==> src/rtl/synapse_current_if.sv <==
// ---------------------------------------------------------------------------
// synapse_current_if
//   Bundles the spike/config inputs and current outputs of synapse_current.
//
//   spikes_i     presynaptic spike vector, bit k = input k fired this cycle
//   en_i         1 = spikes accepted, 0 = spikes masked (leak continues)
//   cfg_we_i     weight write strobe
//   cfg_addr_i   weight index (3 bits)
//   cfg_wdata_i  weight write data
//   current_o    8-bit synaptic current to the neuron
//   sat_o        current_o is clamped at 255 this cycle
//
//   master: the spike source and configuration agent
//   slave : synapse_current itself
// ---------------------------------------------------------------------------
interface synapse_current_if #(
    parameter int N_IN    = 8,
    parameter int W_WIDTH = 4
);
    logic [N_IN-1:0]    spikes_i;
    logic               en_i;
    logic               cfg_we_i;
    logic [2:0]         cfg_addr_i;
    logic [W_WIDTH-1:0] cfg_wdata_i;
    logic [7:0]         current_o;
    logic               sat_o;

    modport master (
        output spikes_i, en_i, cfg_we_i, cfg_addr_i, cfg_wdata_i,
        input  current_o, sat_o
    );

    modport slave (
        input  spikes_i, en_i, cfg_we_i, cfg_addr_i, cfg_wdata_i,
        output current_o, sat_o
    );
endinterface

==> src/rtl/synapse_current.sv <==
// ---------------------------------------------------------------------------
// synapse_current
//   Upstream stage of the LIF neuron: turns presynaptic spikes into a leaky,
//   saturating 8-bit current.
//
//   Pipeline (spike driven in cycle t):
//     edge t+1  spk_r   <= en ? spikes : 0
//     edge t+2  sum_r   <= sum of weights of inputs set in spk_r
//     edge t+3  current <= clamp255(current - leak + sum_r)
//
//   Ports:
//     clk_i   clock, all state on rising edge
//     rst_i   synchronous active-high reset (priority over everything)
//     bus     synapse_current_if.slave (spikes, enable, weight config,
//             current_o / sat_o)
// ---------------------------------------------------------------------------

// One weight register plus its gated contribution to the sum. One instance
// per input; an address that matches no instance is silently dropped, which
// is how writes beyond N_IN are ignored.
module synapse_lane #(
    parameter int W_WIDTH = 4,
    parameter int W_RESET = 1,
    parameter int LANE    = 0
) (
    input  logic               clk_i,
    input  logic               rst_i,
    input  logic               cfg_we_i,
    input  logic [2:0]         cfg_addr_i,
    input  logic [W_WIDTH-1:0] cfg_wdata_i,
    input  logic               spk_i,
    output logic [W_WIDTH-1:0] contrib_o
);
    localparam logic [2:0]         LANE_ADDR = 3'(LANE);
    localparam logic [W_WIDTH-1:0] W_INIT    = W_WIDTH'(W_RESET);

    logic [W_WIDTH-1:0] w_q;

    always_ff @(posedge clk_i) begin
        if (rst_i)
            w_q <= W_INIT;
        else if (cfg_we_i && (cfg_addr_i == LANE_ADDR))
            w_q <= cfg_wdata_i;
    end

    // Reads the register, so a write in the same cycle as the spike is seen
    // here one edge later, when the spike has moved into spk_r.
    assign contrib_o = spk_i ? w_q : '0;
endmodule

module synapse_current #(
    parameter int N_IN        = 8,
    parameter int W_WIDTH     = 4,
    parameter int W_RESET     = 1,
    parameter int DECAY_SHIFT = 2
) (
    input  logic            clk_i,
    input  logic            rst_i,
    synapse_current_if.slave bus
);
    // Sum width sized for all inputs firing at full weight: cannot overflow.
    localparam int SUM_W = $clog2(N_IN * ((1 << W_WIDTH) - 1) + 1);
    // At least 10 bits for cur - leak + sum; widen only for very wide sums.
    localparam int NXT_W = (SUM_W + 1 > 10) ? SUM_W + 1 : 10;

    // Stage 1: spike capture
    logic [N_IN-1:0] spk_r;

    always_ff @(posedge clk_i) begin
        if (rst_i)
            spk_r <= '0;
        else
            spk_r <= bus.en_i ? bus.spikes_i : '0;
    end

    // Per-input weights and gated contributions
    logic [N_IN-1:0][W_WIDTH-1:0] contrib;

    genvar k;
    generate
        for (k = 0; k < N_IN; k++) begin : g_lane
            synapse_lane #(
                .W_WIDTH (W_WIDTH),
                .W_RESET (W_RESET),
                .LANE    (k)
            ) u_lane (
                .clk_i       (clk_i),
                .rst_i       (rst_i),
                .cfg_we_i    (bus.cfg_we_i),
                .cfg_addr_i  (bus.cfg_addr_i),
                .cfg_wdata_i (bus.cfg_wdata_i),
                .spk_i       (spk_r[k]),
                .contrib_o   (contrib[k])
            );
        end
    endgenerate

    // Stage 2: weighted sum
    logic [SUM_W-1:0] sum_d;
    logic [SUM_W-1:0] sum_r;

    always_comb begin
        sum_d = '0;
        for (int i = 0; i < N_IN; i++)
            sum_d = sum_d + SUM_W'(contrib[i]);
    end

    always_ff @(posedge clk_i) begin
        if (rst_i)
            sum_r <= '0;
        else
            sum_r <= sum_d;
    end

    // Stage 3: leaky integration with saturation
    logic [7:0]       cur_q;
    logic             sat_q;
    logic [7:0]       shifted;
    logic [7:0]       leak;
    logic [NXT_W-1:0] nxt;
    logic             clamp;

    always_comb begin
        shifted = cur_q >> DECAY_SHIFT;
        // Floor of 1 keeps small values draining instead of sticking once
        // the shift rounds to zero. leak <= cur_q always, so no underflow.
        if (cur_q == 8'd0)
            leak = 8'd0;
        else if (shifted == 8'd0)
            leak = 8'd1;
        else
            leak = shifted;
        nxt   = NXT_W'(cur_q) - NXT_W'(leak) + NXT_W'(sum_r);
        clamp = (nxt > NXT_W'(255));
    end

    always_ff @(posedge clk_i) begin
        if (rst_i) begin
            cur_q <= 8'd0;
            sat_q <= 1'b0;
        end else begin
            cur_q <= clamp ? 8'hFF : nxt[7:0];
            sat_q <= clamp;
        end
    end

    assign bus.current_o = cur_q;
    assign bus.sat_o     = sat_q;
endmodule

==> src/flat_wrapper.sv <==
// flat-port wrapper written by rule: the top's interface ports become plain ports
module synapse_current_flat 
#(
    parameter int N_IN        = 8,
    parameter int W_WIDTH     = 4,
    parameter int W_RESET     = 1,
    parameter int DECAY_SHIFT = 2
)
  (clk_i, rst_i, bus_spikes_i, bus_en_i, bus_cfg_we_i, bus_cfg_addr_i, bus_cfg_wdata_i, bus_current_o, bus_sat_o);
  synapse_current_if #(.N_IN(N_IN), .W_WIDTH(W_WIDTH)) bus_i ();
  input  logic clk_i;
  input  logic rst_i;
  input wire logic [$bits(bus_i.spikes_i)-1:0] bus_spikes_i;
  input wire logic [$bits(bus_i.en_i)-1:0] bus_en_i;
  input wire logic [$bits(bus_i.cfg_we_i)-1:0] bus_cfg_we_i;
  input wire logic [$bits(bus_i.cfg_addr_i)-1:0] bus_cfg_addr_i;
  input wire logic [$bits(bus_i.cfg_wdata_i)-1:0] bus_cfg_wdata_i;
  output wire logic [$bits(bus_i.current_o)-1:0] bus_current_o;
  output wire logic [$bits(bus_i.sat_o)-1:0] bus_sat_o;
  assign bus_i.spikes_i = bus_spikes_i;
  assign bus_i.en_i = bus_en_i;
  assign bus_i.cfg_we_i = bus_cfg_we_i;
  assign bus_i.cfg_addr_i = bus_cfg_addr_i;
  assign bus_i.cfg_wdata_i = bus_cfg_wdata_i;
  assign bus_current_o = bus_i.current_o;
  assign bus_sat_o = bus_i.sat_o;
  synapse_current #(.N_IN(N_IN), .W_WIDTH(W_WIDTH), .W_RESET(W_RESET), .DECAY_SHIFT(DECAY_SHIFT)) u_core (.clk_i(clk_i), .rst_i(rst_i), .bus(bus_i));
endmodule
==> config.mk <==
export PLATFORM = asap7
export DESIGN_NAME = synapse_current_flat
export DESIGN_NICKNAME = d
export VERILOG_FILES = /design/src/rtl/synapse_current_if.sv /design/src/rtl/synapse_current.sv /design/src/flat_wrapper.sv
export SDC_FILE = /design/constraint.sdc
export NUM_CORES = 1
export LEC_CHECK = 0
export BUFFER_PORTS_ARGS = -buffer_cell BUFx2_ASAP7_75t_R
export CELL_PAD_IN_SITES_DETAIL_PLACEMENT = 0
export CELL_PAD_IN_SITES_GLOBAL_PLACEMENT = 2
export CORE_ASPECT_RATIO = 1.5
export CORE_MARGIN = 2
export CORE_UTILIZATION = 30
export CORNER = TC
export DETAILED_ROUTE_END_ITERATION = 7
export GPL_TIMING_DRIVEN = 0
export MAX_ROUTING_LAYER = M5
export PLACE_DENSITY = 0.65
export SYNTH_ARGS = -nofsm -noshare
export SYNTH_HDL_FRONTEND = slang
export SYNTH_HIERARCHICAL = 1
export SYNTH_MINIMUM_KEEP_SIZE = 0
export SYNTH_SLANG_ARGS = --single-unit
==> constraint.sdc <==
# times in ps, capacitances in fF
create_clock -name clk_i -period 1120 [get_ports clk_i]
set_input_delay 112 -clock clk_i [delete_from_list [all_inputs] [get_ports clk_i]]
set_output_delay 112 -clock clk_i [all_outputs]
set_load 10 [all_outputs]
Word level (Yosys, flattened, before mapping)
Cells that the tools add are included.

$add $sub $neg: 9. $mul: 0. Divide/modulo/power cells: 0. Order comparisons: 1. Eq/ne operators: 7. Shift-type cells: 0. Multiplexer cells: 11. Bitwise operators: 1. Reduce and logical (&&, ||, !) cells: 12.

Operator list (number): 7-bit by 4-bit adder with 7-bit output (6); 4-bit 2-to-1 mux (8); 8-bit logical NOT (2); 8-bit 2-to-1 mux (2); 3-bit == test, second input constant (4); 10-bit by 7-bit adder with 10-bit output (1); 10-bit by 8-bit greater-than comparator with 1-bit output, second input constant (1); 8-bit by 8-bit subtractor with 9-bit output (1); 1-bit logical AND (8); 3-bit by 2-bit == test with 1-bit output, second input constant (2); 6-bit 2-to-1 mux (1); 4-bit by 4-bit adder with 5-bit output (1); 3-bit by 1-bit == test with 1-bit output, second input constant (1); 3-bit logical NOT (1); 2-bit OR reduction (1); 1-bit inverter (1).

Register bits: 56. Latch bits: 0. Bits in writable memories: 0. Memory bits (read-only): 0. Memories: 0.

Longest topological paths before layout
Gate-level depths: netlist of the first run.

Depth after elaboration: 8. Mapped depth: 15. Gate-level depth less buffers: 14.

Modules after synthesis
Netlist of the first run, hierarchy kept.

Modules (own cells, without submodules): synapse_current (instances 1, cells each 289, area an instance 34.948 um^2); synapse_lane at u_core.g_lane[3].u_lane ... (instances 3, cells each 29, area an instance 3.383 um^2); synapse_lane at u_core.g_lane[1].u_lane ... (instances 3, cells each 26, area an instance 3.149 um^2); synapse_lane at u_core.g_lane[0].u_lane (instances 1, cells each 29, area an instance 3.237 um^2); synapse_lane at u_core.g_lane[7].u_lane (instances 1, cells each 28, area an instance 3.076 um^2).

Worst setup path before layout of the first run
Ideal clock, no wire load.

Path type: register to register. From: register u_core.cur_q[3] (netlist: u_core/bus.current_o[3]). To: register u_core.cur_q[5] (netlist: u_core/bus.current_o[5]). Arrival time: 512.6 ps. Data required time: 1098.5 ps. Setup slack: 585.9 ps. Cell stages (with the launch flop): 14. Path buffers: 1. Path through: DFFHQNx1 BUFx4f INVx1 FAx1 INVx1 FAx1 FAx1 INVx1 AND3x1 OA211x2 AO211x2 OR5x1 XNOR2x1 OAI21x1.

Cells in the longest elaborated chain, start to end: 7.

RTL lines: start, declared (line synapse_current.sv:116) `logic [7:0] cur_q;`; start signal, assigned (line synapse_current.sv:142) `cur_q <= clamp ? 8'hFF : nxt[7:0];`; 8-bit logical NOT (line synapse_current.sv:129) `else if (shifted == 8'd0)`; 6-bit 2-to-1 mux (line synapse_current.sv:129); 8-bit 2-to-1 mux (line synapse_current.sv:127) `if (cur_q == 8'd0)`; 8-bit by 8-bit subtractor with 9-bit output (*) (line synapse_current.sv:133) `nxt = NXT_W'(cur_q) - NXT_W'(leak) + NXT_W'(sum_r);`; 10-bit by 7-bit adder with 10-bit output (*) (line synapse_current.sv:133); 10-bit by 8-bit greater-than comparator with 1-bit output (line synapse_current.sv:134) `clamp = (nxt > NXT_W'(255));`; 8-bit 2-to-1 mux (*) (line synapse_current.sv:142).

Every way passes the cells marked *; elsewhere a longest branch is shown, timed or not. A chain may end at the register's enable or synchronous reset.

==> results of run 1 <==
path summary, 6_finish.rpt:
kind | cells past startpoint | endpoint | from | slack (ps)
min reg2reg | 2 | u_core/g_lane[1].u_lane/w_q[2] | u_core/g_lane[1].u_lane/w_q[2] | 67
max reg2reg | 12 | u_core/sum_r[5] | u_core/g_lane[0].u_lane/w_q[2] | 551
min | 2 | u_core/spk_r[3] | bus_spikes_i[3] | 61
max | 12 | u_core/sum_r[5] | u_core/g_lane[0].u_lane/w_q[2] | 551
power groups by stage:
stage	Combinational, mW	Sequential, mW	Clock (mW)
2_1_floorplan	0.146	0.0730	0
3_3_place_gp	0.169	0.0733	0
3_5_place_dp	0.169	0.0733	0
4_1_cts	0.170	0.0706	0.0313
5_1_grt	0.176	0.0709	0.0331
6_report	0.168	0.0706	0.0309
cell usage in the layout (no fill, tap or decap), types with 15 or more instances in the layout:
cell	synthesis	routed
BUFx2	7	34
FAx1	27	27
AND3x1	15	15
NOR2x1	17	17
INVx1	120	120
AND5x1	17	17
DFFHQNx1	56	56
AND2x2	48	48
NAND2x1	18	18
state kept, by name (all words and copies together) (netlist names):
signal / flops
u_core/g_lane.u_lane/w_q: 32
u_core/bus.current_o: 8
u_core/spk_r: 8
u_core/sum_r: 7
u_core/bus.sat_o: 1
kinds of logic (layout without fill, tap and decap cells):
logic type                 after synthesis  after routing  share of synthesized area (%)
DFF                                     56             56                          26.83
adders and majority gates               34             34                          10.57
and+or+nand+nor                        176            176                          28.56
buffers and inverters                  142            177                          12.03
AOI/OAI and AO/OA                       87             87                          17.78
xor gates and xnor gates                16             16                          4.241
per-layer routing:
| layer | up-vias | wire [um] | track usage (%) |
|---|---|---|---|
| M2 | 2276 | 436 | 8.507 |
| M5 | 0 | 23 | 1.107 |
| M6 | 0 | 0 | - |
| M1 | 1686 | - | - |
| M4 | 21 | 66 | 1.311 |
| M7 | - | 0 | - |
| M3 | 114 | 763 | 11.79 |
worst max-delay path: cells and delay by family (launching register included):
| kind | cells | cell delay [ps] |
|---|---|---|
| and+or+nand+nor | 3 | 75 |
| xor gates and xnor gates | 1 | 35 |
| adders and majority gates | 6 | 349 |
| DFF | 1 | 63 |
| buffers and inverters | 2 | 34 |
layout make-up:
type                    instances  area [um^2]
multi-input cells             313        37.21
clock inverters                 3       0.4666
flip-flops and latches         56        16.33
plain buffers                  16        1.706
inverters                     126        5.613
repair buffers                 27        1.968
clock buffers                   5       0.5103
fillers                      1023        132.2
well taps                     128        3.732
==> impl_results.md, run 1 <==
* Outcome: finished clean
* Final min period at 569.3 ps
* Sequential share of power at 26.2%
* Routed wire length at 1289 um
* Slew @ Worst Pin at 164.4 ps
* CTS tree: done
* Total Routing Usage GR at 6.215%
* Initial core utilization at 30.48%
* Setup_tns at 0 ps
* CP dominant cell by count: FAx1
* RSZ-0062 raised after global routing: false
* Number of routed nets with antenna violations at 0
* Cells after DPL at 666
* Non-filler cells, final at 674
* Final setup violation count at 0
* Post-DP Area at 66.56 um^2
* Final instance area at 67.53 um^2
* TritonCTS sink count at 56
* Final Hold Fails at 0
* Synth area leader: DFFHQNx1
* Setup crit end kind: flop
* Hold Crit Class: in -> reg
* Final Slew Violations at 0
* Antenna cells at 0
* Setup ws final at 550.7 ps
* CP Data Arrival Time at 620 ps
* Worst-path cell chain: INVx1 -> AND2x2 -> FAx1 -> FAx1 -> INVx1 -> FAx1 -> FAx1 -> NOR2x1 -> FAx1 -> FAx1 -> XNOR2x2 -> AND2x2
* Number of global-route vias before repair at 4014
* Io pins at 28
* Number of vias per cell at 6.079
* # Max-Cap Violations at 0
* Crit-path slowest cell: FAx1
* Post-CTS setup buffers at 0
* First-pass iteration count of the detailed router at 3
* Layout Nets at 591
* First-pass GRT wire length at 2024 um
* CTS root buffer: BUFx4
* Ys Warns at 41
* Yosys reg bits at 56
* Longest Clk Path Bufs at 2
* IO buf count at 27
* Clk pwr share at 11.4%
* Most numerous cell in the Yosys netlist: INVx1
* Reg clk slew, reported paths at 34 ps
* Pint at 149.3 uW
* Core area at 199.7 um^2
* DR iter-0 viols at 98
* Gr ovfl total at 0
* Placer Congestion at 0.5837
* Switching pwr at 120.4 uW
* Seq/Total Area, Yosys at 26.83%
* Combinational share of power at 62.4%
* Num rows at 64
* Period utilization at 50.83%
* Wire per inst at 1.912 um
* Rel. slew slack at 48.62%
* Top post-synthesis cells by count: INVx1 (120), DFFHQNx1 (56), AND2x2 (48), FAx1 (27), NAND2x1 (18)
* Largest fanout on the critical path at 2
* Share of layout cells above drive strength 1 at 33.52%
* Top FF cell, synth: DFFHQNx1
* H-tree lvl count at 2
* Smallest hold slack at 60.78 ps
* Synth Cell Area at 60.86 um^2
* WS Path Type: reg -> reg
* FMAX at 1757 MHz
* Clock Skew at 5.033 ps
* Asr flop ratio synth at 0%
* Die height at 21.44 um
* Leakage Power at 59.85 nW
* DP Worst Slack at 547.8 ps
* CP Launch Type: flop
* Tot Pwr at 269.7 uW
* Synth area leaders: DFFHQNx1 (27%), FAx1 (9.1%), INVx1 (8.6%)
* Cells after synthesis at 511
* Die area at 335.1 um^2
* Post-layout util at 33.82%
* Post-synthesis average cell area at 0.1191 um^2
* CP required at 1171 ps
* Die X at 15.63 um
* Max IR drop VDD at 0.0009479 V
* Area share of the largest cell type after synthesis at 26.83%
* Layout area overhead at 10.97%
* Via Count at 4097
* Total CTS buffers at 5
* Largest net degree at the start of global routing at 34
* Sw Ratio at 44.63%
* Netlist cell types at 41
* DR DRC count at 0
* Syn nets at 557
* CP max stage delay at 74 ps
* DP Wirelength at 1041 um
* Hold buffer count at cts at 0
* Clk Latency, worst-skew pair at 62 ps
* Pwr Density at 3993 nW/um^2
* Post_cts resized at 0
(Power assumes the default switching activity.)
==> inputs of run 2 (changes only) <==
Clock period 1120 ps to 576 ps, I/O delays scaled along.
==> run 2 against run 1 <==
Against the previous run:
- maximum frequency grew 4.3%
- sequential power is 94% higher
- clock power increased by 94%
- design area up 0.67%
- clock skew up 0.080 ps
- cell count rose by 0.74%
- flip-flop and latch count unchanged
- highest routed layer unchanged
==> impl_results.md, run 2 (synthesis gave the netlist of run 1 again) <==
* Placer Congestion at 0.5837 (unchanged)
* Sw Ratio at 44.34% (-0.30 points)
* Setup_tns at 0 ps (unchanged)
* Die X at 15.63 um (unchanged)
* Final instance area at 67.99 um^2 (+0.67%)
* Final min period at 546.0 ps (-23.33 ps)
* Pwr Density at 7784 nW/um^2 (+95%)
* Final Hold Fails at 0 (unchanged)
* RSZ-0062 raised after global routing: true
* Hold Crit Class: in -> reg
* Most flop-heavy register: u_core/g_lane.u_lane/w_q
* Final setup violation count at 0 (unchanged)
* Setup crit end kind: flop
* Largest net degree at the start of global routing at 34 (unchanged)
* Total CTS buffers at 5 (unchanged)
* CP Data Arrival Time at 596 ps (-23 ps)
* CTS root buffer: BUFx4
* Final Slew Violations at 0 (unchanged)
* Pint at 294.5 uW (+97%)
* DP Wirelength at 1041 um (unchanged)
* # Max-Cap Violations at 0 (unchanged)
* Tot Pwr at 529.2 uW (+96%)
* Largest fanout on the critical path at 2 (unchanged)
* FMAX at 1832 MHz (+4.3%)
* Most common cell after layout, fill and taps aside: INVx1
* Most frequent cells in the layout: INVx1 (119), DFFHQNx1 (56), AND2x2 (48), BUFx2 (34), FAx1 (27)
* Core area at 199.7 um^2 (unchanged)
* TritonCTS sink count at 56 (unchanged)
* IO buf count at 27 (unchanged)
* Via Count at 4083 (-0.34%)
* Sequential share of power at 25.9% (-0.3 points)
* Gr ovfl total at 0 (unchanged)
* First-pass iteration count of the detailed router at 2 (-1)
* Post-layout util at 34.05% (+0.23 points)
* Clk Latency, worst-skew pair at 62 ps (about the same)
* Num rows at 64 (unchanged)
* Cells after DPL at 666 (unchanged)
* Die area at 335.1 um^2 (unchanged)
* Period utilization at 94.78% (+44 points)
* Layout area overhead at 11.72%
* CTS tree: done
* DR iter-0 viols at 85 (-13%)
* Wire per inst at 1.900 um (-0.66%)
* Longest Clk Path Bufs at 2 (unchanged)
* Non-filler cells, final at 679 (+0.74%)
* DR DRC count at 0 (unchanged)
* Slew @ Worst Pin at 163.4 ps (-1.051 ps)
* Combinational share of power at 62.8% (+0.4 points)
* Max IR drop VDD at 0.001980 V (+110%)
* Number of routed nets with antenna violations at 0 (unchanged)
* Setup ws final at 30.04 ps (-520.7 ps)
* DP Worst Slack at 3.811 ps (-544.0 ps)
* Initial core utilization at 30.48% (unchanged)
* Max reg flops at 32 (unchanged)
* Layout Nets at 596 (+0.85%)
* Total Routing Usage GR at 6.215% (unchanged)
* First-pass GRT wire length at 2024 um (unchanged)
* CP required at 626 ps (-544 ps)
* Routed wire length at 1290 um (about the same)
* Leakage Power at 60.77 nW (+1.5%)
* Smallest hold slack at 6.223 ps (-54.56 ps)
* Reg clk slew, reported paths at 34 ps (about the same)
* Rel. slew slack at 48.94% (+0.33 points)
* Io pins at 28 (unchanged)
* Post-DP Area at 66.56 um^2 (unchanged)
* WS Path Type: reg -> reg
* H-tree lvl count at 2 (unchanged)
* Number of global-route vias before repair at 4014 (unchanged)
* Die height at 21.44 um (unchanged)
* CP Launch Type: flop
* Clk pwr share at 11.3% (about the same)
* Antenna cells at 0 (unchanged)
* Outcome: finished clean
* Share of layout cells above drive strength 1 at 34.30% (+0.78 points)
* Hold buffer count at cts at 0 (unchanged)
* Switching pwr at 234.6 uW (+95%)
* Clock Skew at 5.114 ps (+0.08015 ps)
* Number of vias per cell at 6.013 (-1.1%)
* Flop2flop setup slack at 30 ps (-521 ps)
run 2: changes by cell type in the layout (fill, tap and decap cells not counted):
cell   delta
INVx1     -1
INVx2     +1
BUFx3     +5
run 2: worst paths after layout:
kind | start | endpoint | cells past startpoint
worst max-delay path | u_core/g_lane[0].u_lane/w_q[2] | u_core/sum_r[5] | 13
worst min-delay path | bus_spikes_i[3] | u_core/spk_r[3] | 2
worst max register to register | u_core/g_lane[0].u_lane/w_q[2] | u_core/sum_r[5] | 13
worst min register to register | u_core/g_lane[1].u_lane/w_q[2] | u_core/g_lane[1].u_lane/w_q[2] | 2
run 2: routing by layer:
metal	GRT usage, %	vias to the layer above	wire [um]
M7	-	-	0
M6	-	0	0
M5	1.107	0	22
M4	1.311	19	65
M3	11.79	116	762
M2	8.507	2253	440
M1	-	1695	-
run 2: layout make-up:
type / count / area (um^2)
Inverter: 126 / 5.628
Buffer: 16 / 1.706
Tap cell: 128 / 3.732
Multi-Input combinational cell: 313 / 37.21
Timing Repair Buffer: 32 / 2.406
Sequential cell: 56 / 16.33
Fill cell: 1028 / 131.7
Clock buffer: 5 / 0.5103
Clock inverter: 3 / 0.4666
run 2: worst max-delay path, cell delays in order (launching register included):
cell and delay (ps):
DFFHQNx1 63, INVx1 13, AND2x2 25, FAx1 63
FAx1 55, INVx1 22, FAx1 72, FAx1 48
BUFx3 27, NOR2x1 15, FAx1 47, FAx1 32
XNOR2x2 35, AND2x2 19
run 2: power by group through the flow:
stage          Clock, mW  Combinational, mW  Sequential (mW)
4_1_cts           0.0609              0.330            0.137
2_1_floorplan          0              0.285            0.142
3_3_place_gp           0              0.329            0.143
6_report          0.0599              0.332            0.137
3_5_place_dp           0              0.329            0.143
5_1_grt           0.0644              0.348            0.138
run 2: timing repair:
action | 4_1_cts | 5_1_grt
resized for setup | 0 | 1
setup buffers | 0 | 5
setup endpoints to repair | 0 | 4
==> inputs of run 3 (changes only) <==
Settings changed: ABC_AREA set to 1.
==> run 3 against run 2 <==
Against the previous run:
- global-route usage down 0.50 points
- clock-buffer cell count is 2 higher
- largest power group unchanged
- first-iteration DRC count down 29%
- routed wire length shrank 11%
- maximum frequency about the same
- largest cell class unchanged
- register-to-register slack is essentially flat
- clock skew is 0.72 ps higher
- combinational power fell by 6%
- non-clock buffer count down 10
- power increased by 0.96%
==> impl_results.md, run 3 <==
* Outcome: finished clean
* H-tree lvl count at 2 (unchanged)
* Number of routed nets with antenna violations at 0 (unchanged)
* Total Routing Usage GR at 5.710% (-0.50 points)
* CP max stage delay at 65 ps (-7 ps)
* Cells after synthesis at 506 (-0.98%)
* Reg-to-Reg End: u_core/sum_r[4]
* Largest fanout on the critical path at 4 (+2)
* Hold Crit Class: in -> reg
* Die X at 15.68 um (+0.35%)
* Total CTS buffers at 5 (unchanged)
* Die area at 337.6 um^2 (+0.74%)
* CP Launch Type: flop
* Smallest hold slack at 4.937 ps (-1.286 ps)
* Setup crit end kind: flop
* Setup ws final at 30.56 ps (+0.5206 ps)
* Via Count at 3539 (-13%)
* Post-DP Area at 67.14 um^2 (+0.88%)
* Hold buffer count at cts at 0 (unchanged)
* Share of layout cells above drive strength 1 at 25.09% (-9.2 points)
* Most frequent cells in the layout: INVx1 (112), DFFHQNx1 (56), NOR2x1 (49), OAI21x1 (47), AOI21x1 (44)
* Most common cell after layout, fill and taps aside: INVx1
* Clk Latency, worst-skew pair at 63 ps (about the same)
* Crit path buf inv count at 4 (+1)
* Final Hold Fails at 0 (unchanged)
* Clock Skew at 5.835 ps (+0.7213 ps)
* WHS Path Cells at 2 (unchanged)
* Final setup violation count at 0 (unchanged)
* Worst Hold Launch: bus_spikes_i[4]
* Flop2flop setup slack at 31 ps (about the same)
* Seq/Total Area, Yosys at 26.58% (-0.25 points)
* Longest Clk Path Bufs at 2 (unchanged)
* # Max-Cap Violations at 0 (unchanged)
* M4 Track Usage GR at 1.143% (-0.17 points)
* TritonCTS sink count at 56 (unchanged)
* Gr ovfl total at 0 (unchanged)
* Max reg flops at 32 (unchanged)
* Synth area leader: DFFHQNx1
* CP Data Arrival Time at 597 ps (about the same)
* Syn nets at 552 (-0.90%)
* DR iter-0 viols at 60 (-29%)
* RSZ-0062 raised after global routing: false
* Asr flop ratio synth at 0% (unchanged)
* First-pass GRT wire length at 1844 um (-8.9%)
* Final instance area at 69.04 um^2 (+1.5%)
* DP Wirelength at 958.7 um (-7.9%)
* Fillers at 1042 (+1.4%)
* Synth Cell Area at 61.44 um^2 (+0.96%)
* Post-synthesis average cell area at 0.1214 um^2 (+2.0%)
* Wire per inst at 1.709 um (-10%)
* WS Path Type: reg -> reg
* Core area at 200.6 um^2 (+0.47%)
* Pwr Density at 7739 nW/um^2 (-0.58%)
* FMAX at 1833 MHz (about the same)
* Most used routing layer: M3
* Synth area leaders: DFFHQNx1 (27%), FAx1 (9.0%), OAI21x1 (8.9%)
* M2 usage at 7.671% (-0.84 points)
* CP required at 627 ps (about the same)
* Placer Congestion at 0.6710 (+15%)
* Final Slew Violations at 0 (unchanged)
* Footprint of the multi-input gates at 38.36 um^2 (+3.1%)
* FF-to-FF Start: u_core/spk_r[2]
* Slew @ Worst Pin at 209.6 ps (+46.18 ps)
* Top post-synthesis cells by count: INVx1 (115), DFFHQNx1 (56), NOR2x1 (49), OAI21x1 (47), AOI21x1 (44)
* Initial core utilization at 30.62% (+0.15 points)
* Final min period at 545.4 ps (-0.5206 ps)
* Number of global-route vias before repair at 3713 (-7.5%)
* CTS root buffer: BUFx4
* Area share of the largest cell type after synthesis at 26.58% (-0.25 points)
* R2R depth at 13 (unchanged)
* Routed wire length at 1152 um (-11%)
* Number of vias per cell at 5.251 (-13%)
* Top FF cell, synth: DFFHQNx1
* Max IR drop VDD at 0.001880 V (-5.0%)
* DP Worst Slack at -6.501 ps (-10.31 ps)
* IO buf count at 27 (unchanged)
* Global-route M3 utilization at 11.01% (-0.77 points)
* Setup_tns at 0 ps (unchanged)
* Worst-path cell chain: INVx1 -> INVx1 -> NOR2x1 -> FAx1 -> FAx1 -> INVx1 -> FAx1 -> FAx1 -> INVx1 -> AND2x2 -> FAx1 -> FAx1 -> AND2x2
* Num rows at 64 (unchanged)
* Period utilization at 94.69% (about the same)
* First-pass iteration count of the detailed router at 4 (+2)
* Hold Path Sink: u_core/spk_r[4]
* Largest net degree at the start of global routing at 34 (unchanged)
* CTS tree: done
* Ys Warns at 41 (unchanged)
* Layout area overhead at 12.36%
* Antenna cells at 0 (unchanged)
* Die height at 21.53 um (+0.38%)
* Yosys reg bits at 56 (unchanged)
* Layout Nets at 591 (-0.84%)
* Most numerous cell in the Yosys netlist: INVx1
* Register area at 16.33 um^2 (unchanged)
* Io pins at 28 (unchanged)
* Rel. slew slack at 34.51% (-14 points)
* Leakage Power at 55.10 nW (-9.3%)
* Crit-path slowest cell: FAx1
* Netlist cell types at 33 (-20%)
* Reg clk slew, reported paths at 35 ps (about the same)
* CP dominant cell by count: FAx1
* Delay-heaviest family, CP: adder cells
* Most flop-heavy register: u_core/g_lane.u_lane/w_q
* DR DRC count at 0 (unchanged)
[run 3: logic make-up after synthesis]
group / count (synthesis) / synth area share, %
buf+inv: 140 / 10.99
xor+xnor: 13 / 3.417
compound gates: 103 / 19.13
simple gates: 166 / 30.71
fa+ha+maj: 28 / 9.184
flops: 56 / 26.58
[run 3: worst max path at each step]
stage | from | depth (start not counted) | end | slack [ps]
floorplan | u_core/spk_r[4] | 14 | u_core/sum_r[4] | 41
global placement | u_core/spk_r[0] | 13 | u_core/sum_r[4] | -6
detailed placement | u_core/spk_r[4] | 14 | u_core/sum_r[4] | -7
CTS | u_core/spk_r[0] | 13 | u_core/sum_r[4] | 1
global route | u_core/spk_r[2] | 13 | u_core/sum_r[4] | 0.2
finish | u_core/spk_r[2] | 13 | u_core/sum_r[4] | 31
[run 3: final cells by class]
type	count	area share, %
multi-input combinational	310	55.56
sequential	56	23.65
inverter	134	9.081
tap	128	5.407
timing repair buffer	32	3.485
clock buffer	7	1.542
buffer	6	0.7603
clock inverter	1	0.5069
[run 3: where the power goes]
group,total [mW],leakage [nW],internal [mW],switching [mW]
Combinational,0.313,41.1,0.120,0.194
Clock,0.0795,1.63,0.0379,0.0416
Sequential,0.141,12.4,0.131,0.0106
[run 3: what timing repair did]
action / CTS / global route
setup endpoints to repair: 2 / 3
endpoints found under the hold margin: 0 / 0
pin swaps: 6 / 9
gates resized for setup: 0 / 3
cloned: 0 / 0
setup buffers: 2 / 3
[run 3: stage by stage]
stage / power, mW / util (%) / std cells
floorplan: 0.4240 / - / 506
detailed placement: 0.4629 / 33.47 / 661
global placement: 0.4620 / 33.47 / 661
global route: 0.5568 / 34.41 / 674
finish: 0.5343 / 34.41 / 674
CTS: 0.5410 / 34.26 / 671
[run 3: routing by layer]
metal	routed length (um)	up-vias
M7	0	-
M6	0	0
M5	17	0
M4	47	13
M3	695	62
M2	391	1926
M1	-	1538
